$ cat src/rtl/cla_adder_pipe.sv
`timescale 1ns/1ps
`default_nettype none
// ============================================================================
// Module   : cla_adder_pipe
// Purpose  : Pipelined carry-lookahead adder/subtractor with valid/ready flow.
// Revision : 1.0 - initial release
// ============================================================================
module cla_adder_pipe #(
    parameter int WIDTH  = 32,
    parameter int GROUP  = 4,
    parameter int STAGES = 3
) (
    input  logic             clk,
    input  logic             rst,
    input  logic             in_valid,
    output logic             in_ready,
    input  logic [WIDTH-1:0] a,
    input  logic [WIDTH-1:0] b,
    input  logic             cin,
    input  logic             sub,
    output logic             out_valid,
    input  logic             out_ready,
    output logic [WIDTH-1:0] sum,
    output logic             cout,
    output logic             ovf,
    output logic             zero
);

    localparam int NG = WIDTH / GROUP;

    logic [WIDTH-1:0] w_beff;
    logic [WIDTH-1:0] w_a_p;
    logic [WIDTH-1:0] w_a_g;
    logic [NG-1:0]    w_a_gg;
    logic [NG-1:0]    w_a_gp;
    logic             w_a_c0;

    logic [WIDTH-1:0] w_b_p;
    logic [WIDTH-1:0] w_b_g;
    logic [NG-1:0]    w_b_gg;
    logic [NG-1:0]    w_b_gp;
    logic             w_b_c0;
    logic [NG:0]      w_b_c;
    logic             w_term;

    logic [WIDTH-1:0] w_c_p;
    logic [WIDTH-1:0] w_c_g;
    logic [NG:0]      w_c_c;
    logic             w_cc;
    logic             w_cmsb;

    logic [WIDTH-1:0] w_sum;
    logic             w_cout;
    logic             w_ovf;
    logic             w_zero;

    logic [STAGES-1:0] r_vld;
    logic [STAGES-1:0] w_load;
    logic              w_acc;

    logic [WIDTH-1:0] r_sum;
    logic             r_cout;
    logic             r_ovf;
    logic             r_zero;

    // Operand conditioning: subtraction is a + ~b + 1, so cin is overridden.
    always_comb begin
        w_beff = sub ? ~b : b;
        w_a_c0 = sub | cin;
        w_a_p  = a ^ w_beff;
        w_a_g  = a & w_beff;
    end

    always_comb begin
        w_a_gg = '0;
        w_a_gp = '0;
        for (int j = 0; j < NG; j++) begin
            w_a_gp[j] = 1'b1;
            for (int k = 0; k < GROUP; k++) begin
                w_a_gg[j] = w_a_g[j*GROUP+k] | (w_a_p[j*GROUP+k] & w_a_gg[j]);
                w_a_gp[j] = w_a_gp[j] & w_a_p[j*GROUP+k];
            end
        end
    end

    // Inter-group carries as a flat sum of products so no carry ripples
    // from one group's result into the next.
    always_comb begin
        w_term   = 1'b0;
        w_b_c    = '0;
        w_b_c[0] = w_b_c0;
        for (int j = 0; j < NG; j++) begin
            w_term = w_b_c0;
            for (int m = 0; m <= j; m++) begin
                w_term = w_term & w_b_gp[m];
            end
            w_b_c[j+1] = w_term;
            for (int i = 0; i <= j; i++) begin
                w_term = w_b_gg[i];
                for (int m = i + 1; m <= j; m++) begin
                    w_term = w_term & w_b_gp[m];
                end
                w_b_c[j+1] = w_b_c[j+1] | w_term;
            end
        end
    end

    always_comb begin
        w_sum  = '0;
        w_cc   = 1'b0;
        w_cmsb = 1'b0;
        for (int i = 0; i < WIDTH; i++) begin
            if (i % GROUP == 0) begin
                w_cc = w_c_c[i/GROUP];
            end
            w_sum[i] = w_c_p[i] ^ w_cc;
            w_cmsb   = w_cc;
            w_cc     = w_c_g[i] | (w_c_p[i] & w_cc);
        end
        w_cout = w_c_c[NG];
        w_ovf  = w_cmsb ^ w_c_c[NG];
        w_zero = (w_sum == '0);
    end

    // A stage may load when it, or any stage ahead of it, has room to move.
    always_comb begin
        w_acc  = out_ready;
        w_load = '0;
        for (int k = STAGES - 1; k >= 0; k--) begin
            w_acc     = w_acc | ~r_vld[k];
            w_load[k] = w_acc;
        end
    end

    assign in_ready  = w_load[0] & ~rst;
    assign out_valid = r_vld[STAGES-1];

    always_ff @(posedge clk or posedge rst) begin
        if (rst) begin
            r_vld <= '0;
        end else begin
            if (w_load[0]) begin
                r_vld[0] <= in_valid;
            end
            for (int k = 1; k < STAGES; k++) begin
                if (w_load[k]) begin
                    r_vld[k] <= r_vld[k-1];
                end
            end
        end
    end

    generate
        if (STAGES >= 2) begin : g_stage_pg
            logic [WIDTH-1:0] r_s1_p;
            logic [WIDTH-1:0] r_s1_g;
            logic [NG-1:0]    r_s1_gg;
            logic [NG-1:0]    r_s1_gp;
            logic             r_s1_c0;

            always_ff @(posedge clk or posedge rst) begin
                if (rst) begin
                    r_s1_p  <= '0;
                    r_s1_g  <= '0;
                    r_s1_gg <= '0;
                    r_s1_gp <= '0;
                    r_s1_c0 <= 1'b0;
                end else if (w_load[0]) begin
                    r_s1_p  <= w_a_p;
                    r_s1_g  <= w_a_g;
                    r_s1_gg <= w_a_gg;
                    r_s1_gp <= w_a_gp;
                    r_s1_c0 <= w_a_c0;
                end
            end

            assign w_b_p  = r_s1_p;
            assign w_b_g  = r_s1_g;
            assign w_b_gg = r_s1_gg;
            assign w_b_gp = r_s1_gp;
            assign w_b_c0 = r_s1_c0;
        end else begin : g_nostage_pg
            assign w_b_p  = w_a_p;
            assign w_b_g  = w_a_g;
            assign w_b_gg = w_a_gg;
            assign w_b_gp = w_a_gp;
            assign w_b_c0 = w_a_c0;
        end

        if (STAGES == 3) begin : g_stage_carry
            logic [WIDTH-1:0] r_s2_p;
            logic [WIDTH-1:0] r_s2_g;
            logic [NG:0]      r_s2_c;

            always_ff @(posedge clk or posedge rst) begin
                if (rst) begin
                    r_s2_p <= '0;
                    r_s2_g <= '0;
                    r_s2_c <= '0;
                end else if (w_load[1]) begin
                    r_s2_p <= w_b_p;
                    r_s2_g <= w_b_g;
                    r_s2_c <= w_b_c;
                end
            end

            assign w_c_p = r_s2_p;
            assign w_c_g = r_s2_g;
            assign w_c_c = r_s2_c;
        end else begin : g_nostage_carry
            assign w_c_p = w_b_p;
            assign w_c_g = w_b_g;
            assign w_c_c = w_b_c;
        end
    endgenerate

    always_ff @(posedge clk or posedge rst) begin
        if (rst) begin
            r_sum  <= '0;
            r_cout <= 1'b0;
            r_ovf  <= 1'b0;
            r_zero <= 1'b0;
        end else if (w_load[STAGES-1]) begin
            r_sum  <= w_sum;
            r_cout <= w_cout;
            r_ovf  <= w_ovf;
            r_zero <= w_zero;
        end
    end

    assign sum  = r_sum;
    assign cout = r_cout;
    assign ovf  = r_ovf;
    assign zero = r_zero;

endmodule
`default_nettype wire

$ cat config.mk
export PLATFORM = asap7
export DESIGN_NAME = cla_adder_pipe
export DESIGN_NICKNAME = d
export VERILOG_FILES = /design/src/rtl/cla_adder_pipe.sv
export SDC_FILE = /design/constraint.sdc
export NUM_CORES = 1
export LEC_CHECK = 0
export ABC_AREA = 1
export BUFFER_PORTS_ARGS = -buffer_cell BUFx2_ASAP7_75t_R
export CAP_MARGIN = 10
export CORE_ASPECT_RATIO = 2
export CORE_UTILIZATION = 55
export CORNER = BC
export CTS_BUF_LIST = BUFx2_ASAP7_75t_R BUFx4_ASAP7_75t_R BUFx8_ASAP7_75t_R
export DETAILED_ROUTE_END_ITERATION = 10
export PLACE_DENSITY = 0.74
export SLEW_MARGIN = 25
export SYNTH_ARGS = -nofsm -noshare
export SYNTH_HDL_FRONTEND = slang
export SYNTH_SLANG_ARGS = --single-unit
export TNS_END_PERCENT = 30
$ cat constraint.sdc
# times in ps, capacitances in fF
create_clock -name clk -period 710 [get_ports clk]
set_input_delay 71 -clock clk [delete_from_list [all_inputs] [get_ports clk]]
set_output_delay 71 -clock clk [all_outputs]
set_load 5 [all_outputs]
# == Word level (Yosys, flattened, before mapping) ==
# Cells that the tools add are included.
# word_totals
output_inout_bits,37
ff_bits,190
inputBits,70
wordCells,254
# classes
mux,1
bitwise_logic,237
n_reduce_logical,1
# op_table
op,count
AND 1 bit,109
OR 1 bit,88
XOR 1 bit,33
AND 32 bit,1
zero test 32 bit,1
two-way mux 32 bit,1
NOT 32 bit,1
XOR 32 bit,1
NOT 1 bit,4

# == Logic depth before layout (Yosys ltp) ==
# Gate-level depths: netlist of run 1.
# depth
ltp_word,16
depth_mapped,10
ltp_nobuf,10

# == Worst setup path before layout of run 1 ==
# Ideal clock, no wire load.
# synth_timing
path_kind,input to output
from,in out_ready
to,out in_ready
n_path_buf,2
required_ps,639.0
cell_stages,7
path_slack_ps,445.4
t_arrival_ps,193.6
cell_sequence,NOR2x2 INVx3 NOR2x2 AND2x4 BUFx6f BUFx3 NOR2x1
# synth_between
elab_chain_len,4
# synth_rtl
element,line,rtl
start: declaration,22,"input logic out_ready,"
OR 1 bit (3 in a row),130,w_acc = w_acc | ~r_vld[k];
AND 1 bit,135,assign in_ready = w_load[0] & ~rst;
end: declaration,16,"output logic in_ready,"
# Every way passes these cells.

# == Worst setup path after layout of run 1 ==
# layout_timing
from,reg r_vld[2]
to,reg g_stage_carry.r_s2_g[4]
# layout_between
elab_chain_len,3
# layout_rtl
element,line,rtl
start: declaration,57,logic [STAGES-1:0] r_vld;
start signal: indexed assignment,147,r_vld[k] <= r_vld[k-1];
NOT 1 bit,130,
OR 1 bit (2 in a row),130,
end signal: assignment,202,r_s2_g <= w_b_g;
end: declaration,192,logic [WIDTH-1:0] r_s2_g;
# Every way passes these cells.
# A chain may end at the register's enable or synchronous reset.

==> results.md, run 1 <==
- Final setup fails: 0
- TritonRoute pass-1 iters: 3
- Fmax: about 2.2 GHz
- Share of cells above drive strength 1: 0.2596
- Synth top area cells: DFFASRHQNx1 (50%), AO21x1 (8.4%), NOR2x1 (7.6%)
- Post-CTS repair timing setup buffer count: 0
- DR WL M4: 188 um
- Avg Synthesized Cell Area: between 0.15 and 0.2 sq um
- Top FF cell, synth: DFFASRHQNx1
- RSZ-0062 raised after global routing: no
- Critical Path Sink Type: register
- Wl on M2: between 800 and 900 um
- Site row count: 81
- Total die area: roughly 310 sq um
- Htree depth: 4
- Layout Nets: 1224
- Post-route cell area: approximately 160 sq um
- Initial Util: 0.5580
- CTS tree: built
- Vias/cell: just over 6
- Clk slew on worst S/H paths: 14 ps
- Die X: 13.06 um
- Post-detail-place hpwl: roughly 1.7 mm
- Number of port buffers: ~110
- CTS root buf: BUFx8
- Most common library cells after synthesis: DFFASRHQNx1 (176), AO21x1 (129), NOR2x1 (117), INVx1 (114), XOR2x2 (61)
- Arrival time at the worst endpoint: 497 ps
- CTS buffer count: 17
- Final ANT Viol Nets: 0
- Post-synthesis cell type count: 32
- Sequential share of the synthesized area: 0.4963
- Final Skew: 4.239 ps
- First-pass GRT wire length: between 3 and 4 mm
- CTS max path bufs: 2
- Req. time, crit path: roughly 750 ps
- Hold Crit Class: input pin to register
- Vias in the first global route: 7412
- Syn. warnings: 1
- Grt ovf: 0
- Placed cells: 1297
- Least-Margin Pin Slew: 235.3 ps
- Sink Count: 176
- Synth Register Bits: between 150 and 200
- Drt wl/cell: 1.658 um
- Post-synth ARST share: 1.000
- Startpoint types: register
- Worst vdd ir: 0.005079 V
- Setup TNS: 0 ps
- Slew HR: 0.2648
- # DRC: 0
- LEAKAGE: 71.02 nW
- Synth top area share: 0.4963
- Placed cell area: roughly 150 sq um
- Post-synth top area cell: DFFASRHQNx1
- Inserted Diodes: 0
- GRT Overall Usage: 0.08901
- Post-Syn Instances: between 800 and 900
- Power Density: around 7900 nW/um^2
- Status: complete, no violations
- Mapped Area: between 100 and 150 sq um
- Hold Violations, Final: 0
- Vias: between 8000 and 9000
- Routed M3 length: between 1 and 1.5 mm
- Detailed Route WL: 2.203 mm
- Final Worst Setup Slack: approximately 250 ps
- Clk Latency, worst-skew pair: between 50 and 60 ps
- Pins Over Slew Limit: 0
- Top-count cell post-synth: DFFASRHQNx1
- Final critical-path share of the clock period: 0.6500
- RePlAce Congestion: between 0.5 and 0.6
- Iteration-0 DRC Markers: 159
- Layout Cells excl Fill: 1329
- Core Box Area: approximately 240 sq um
- Tmin final: 461.5 ps
- I/O Pins: around 110
- Post-CTS sizing: 0
- Die Y: between 20 and 25 um
- WS Path Type: register to register
- Pre-CTS setup slack: between 200 and 250 ps
- MaxCap Viol Count: 0
- Crit Path Max Fanout: 66
- Hold Buf Count CTS: 0
- Largest net degree at the start of global routing: about 120
- Area grow syn2layout: 16.22%
## sequential cells by signal (all words and copies together) (netlist names)
signal                cells
g_stage_pg.r_s1_p        32
cout                      1
g_stage_pg.r_s1_gp        8
zero                      1
r_vld                     3
ovf                       1
sum                      32
g_stage_carry.r_s2_g     24
g_stage_pg.r_s1_g        24
g_stage_carry.r_s2_c      9
g_stage_pg.r_s1_gg        8
g_stage_pg.r_s1_c0        1
g_stage_carry.r_s2_p     32
## area by class of cell
type / count / area, sq um
Fill cell: 1321 / 84.67
Clock buffer: 17 / 2.974
Clock inverter: 15 / 1.545
Sequential cell: 176 / 66.72
Multi-Input combinational cell: 558 / 59.31
Timing Repair Buffer: 109 / 8.106
Inverter: 116 / 5.176
Tap cell: 162 / 4.724
Tie cell: 176 / 7.698
## worst max-delay path, cell delays in order, from the launching register on
cell and delay (ps):
DFFASRHQNx1 49, NOR2x2 56, INVx3 45, NOR2x2 17, BUFx3 58, INVx2 87
BUFx6f 43, NOR2x1 18, AO21x1 14
## final timing paths
path,endpoint,startpoint,slack [ps],depth (start not counted)
setup / recovery,g_stage_carry.r_s2_g[4],r_vld[2],249,8
hold / removal,r_vld[0],in_valid,33,2
setup reg to reg,g_stage_carry.r_s2_g[4],r_vld[2],249,8
hold reg to reg,r_vld[1],r_vld[0],35,1
max in group asynchronous,g_stage_carry.r_s2_g[26],rst,503,3
min in group asynchronous,g_stage_pg.r_s1_g[4],rst,46,2
## cells by family after synthesis
family | count (synthesis) | share of synthesized area
AOI/OAI and AO/OA | 240 | 0.1838
DFF | 176 | 0.4963
buffers and inverters | 155 | 0.06225
xor gates and xnor gates | 87 | 0.1038
and+or+nand+nor | 231 | 0.1536
other | 1 | 0.0003253
## layer usage
layer  vias to the layer above  GRT usage  share of wire
M7                           -          0              0
M6                           0          0              0
M5                           0    0.02837          0.031
M4                          39    0.03071          0.085
M3                         370     0.1743           0.50
M2                        4440     0.2079           0.38
M1                        3206          -              -
## stage by stage
stage,hold slack (ps),util,power [mW]
final,32.89,0.6486,1.236
after global placement,37.49,0.6298,0.9739
after CTS,29.77,0.6486,1.242
after detailed placement,37.29,0.6298,0.9786
after global routing,29.75,0.6486,1.276
after floorplan,36.03,-,0.8978
## layout by cell type (no fill, tap or decap), drive strengths merged, types with 2 or more instances in the layout
cell type,n
DFFASRHQN,176
TIEHI,176
INV,130
AO21,129
BUF,126
NOR2,120
XOR2,61
NAND2,38
AND2,38
AOI21,32
AND3,29
XNOR2,26
OAI21,23
OA21,20
AO221,8
OA22,8
AO22,7
AO32,7
OAI22,3
AOI211,2
## power by group
group / total, mW / switching (mW) / internal, mW
combinational: 0.483 / 0.263 / 0.221
clock: 0.267 / 0.145 / 0.122
sequential: 0.486 / 0.0506 / 0.435
Note: power is estimated with default switching activity, not from simulation.
==> inputs of run 2 (changes only) <==
Settings changed: PLACE_DENSITY 0.74 to 0.77.
Clock period 710 ps to 370 ps, I/O delays scaled along.
==> results.md, run 2 (synthesis results as in run 1) <==
- RSZ-0062 raised after global routing: no
- Final critical-path share of the clock period: 0.9281 (+0.2781)
- # fillers: 1309 (-0.91%)
- Detailed Route WL: 2.171 mm (-1.5%)
- Worst vdd ir: 0.007874 V (+55%)
- Critical path origin: r_vld[2]
- Arrival time at the worst endpoint: 377 ps (-120 ps)
- Post-CTS sizing: 0 (unchanged)
- Hold Buf Count CTS: 1 (+1)
- Post-route cell area: 157.1 sq um (+0.54%)
- Layout Nets: 1231 (+0.57%)
- Die X: 13.06 um (unchanged)
- CTS max path bufs: 2 (unchanged)
- Clk Latency, worst-skew pair: 49 ps (about the same)
- Startpoint types: register
- Placed cells: 1303 (+0.46%)
- Vias in the first global route: 7576 (+2.2%)
- Post-CTS repair timing setup buffer count: 0 (unchanged)
- Final setup fails: 0 (unchanged)
- Slew HR: 0.4352 (+0.1704)
- Iteration-0 DRC Markers: 234 (+47%)
- Final Util: 0.6521 (+0.003510)
- Reg-to-reg slack, setup: 27 ps (-222 ps)
- Largest net degree at the start of global routing: 64 (-45%)
- Worst reg2reg startpoint: r_vld[2]
- Hold Violations, Final: 0 (unchanged)
- Share of cells above drive strength 1: 0.2641 (+0.004414)
- Die Y: 24.11 um (unchanged)
- Post-detail-place hpwl: 1.700 mm (+1.0%)
- Area grow syn2layout: 16.85%
- First-pass GRT wire length: 3.675 mm (+1.7%)
- Grt ovf: 0 (unchanged)
- TritonRoute pass-1 iters: 4 (+1)
- Fmax: 2.912 GHz (+34%)
- # DRC: 0 (unchanged)
- Number of port buffers: 106 (unchanged)
- I/O Pins: 107 (unchanged)
- Placed cell area: 152.4 sq um (+0.46%)
- Clk slew on worst S/H paths: 14 ps (about the same)
- WS Path Type: register to register
- Total power: 2.390 mW (+93%)
- Final ANT Viol Nets: 0 (unchanged)
- Hold Crit Class: input pin to register
- Hold_sp: a[5]
- GRT Overall Usage: 0.08953 (+0.0005213)
- Core Box Area: 240.9 sq um (unchanged)
- Sink Count: 176 (unchanged)
- Drt wl/cell: 1.625 um (-2.0%)
- Pins Over Slew Limit: 0 (unchanged)
- MaxCap Viol Count: 0 (unchanged)
- Htree depth: 4 (unchanged)
- CTS root buf: BUFx8
- Total die area: 314.8 sq um (unchanged)
- Site row count: 81 (unchanged)
- LEAKAGE: 71.96 nW (+1.3%)
- CTS tree: built
- Pre-CTS setup slack: 39.65 ps (-193.7 ps)
- Req. time, crit path: 403 ps (-342 ps)
- Vias: 8100 (+0.56%)
- Least-Margin Pin Slew: 180.7 ps (-54.54 ps)
- Initial Util: 0.5580 (unchanged)
- Tmin final: 343.4 ps (-118.1 ps)
- Vias/cell: 6.063 (about the same)
- Critical Path Sink Type: register
- Setup TNS: 0 ps (unchanged)
- RePlAce Congestion: 0.5265 (+2.0%)
- Power Density: 15210 nW/um^2 (+92%)
- Final Skew: 3.968 ps (-0.2712 ps)
- Final Worst Setup Slack: 26.60 ps (-221.9 ps)
- CTS buffer count: 17 (unchanged)
- Crit Path Max Fanout: 37 (-44%)
- Post-Route Hold Slack: 7.970 ps (-24.92 ps)
- Commonest non-fill, non-tap cells in the layout: DFFASRHQNx1 (176), TIEHIx1 (176), AO21x1 (129)
- Status: complete, no violations
- Inserted Diodes: 0 (unchanged)
- Layout Cells excl Fill: 1336 (+0.53%)
## run 2: cell types whose count changed in the layout (fill, tap and decap cells not counted)
cell	delta
BUFx8	+5
INVx4	-3
BUFx6f	+3
INVx5	-4
BUFx3	+3
CKINVDCx5p33	-1
BUFx2	+2
INVx2	+2
## run 2: path summary, 6_finish.rpt
kind,to,depth (start not counted)
min,g_stage_pg.r_s1_g[5],3
min in group asynchronous,g_stage_pg.r_s1_g[5],2
max,g_stage_pg.r_s1_gp[7],8
min reg2reg,r_vld[1],1
max reg2reg,g_stage_pg.r_s1_gp[7],8
max in group asynchronous,g_stage_carry.r_s2_p[30],3
## run 2: cell type report
type	instances	area, sq um	share of cell area
multi-input cells	558	59.31	0.3775
inverters	116	5.176	0.03295
well taps	162	4.724	0.03007
flip-flops and latches	176	66.72	0.4247
repair buffers	116	8.879	0.05652
tie cells	176	7.698	0.04900
clock inverters	9	0.6707	0.004269
clock buffers	23	3.922	0.02497
## run 2: power breakdown
part,switching [mW],internal [mW]
registers,0.0979,0.835
clock network,0.250,0.282
logic,0.502,0.424
total,0.849,1.54
## run 2: worst max-delay path, stage by stage (launching register included)
cell and delay (ps):
DFFASRHQNx1 48, NOR2x2 14, INVx3 25, NOR2x2 43, AND2x4 42, INVx3 46
OAI21x1 30, OR5x1 36, OAI21x1 7
## run 2: per-layer routing
layer	wire length, um	GRT usage
M7	0	0
M4	204	0.03123
M6	0	0
M2	810	0.2103
M5	62	0.02648
M3	1093	0.1758
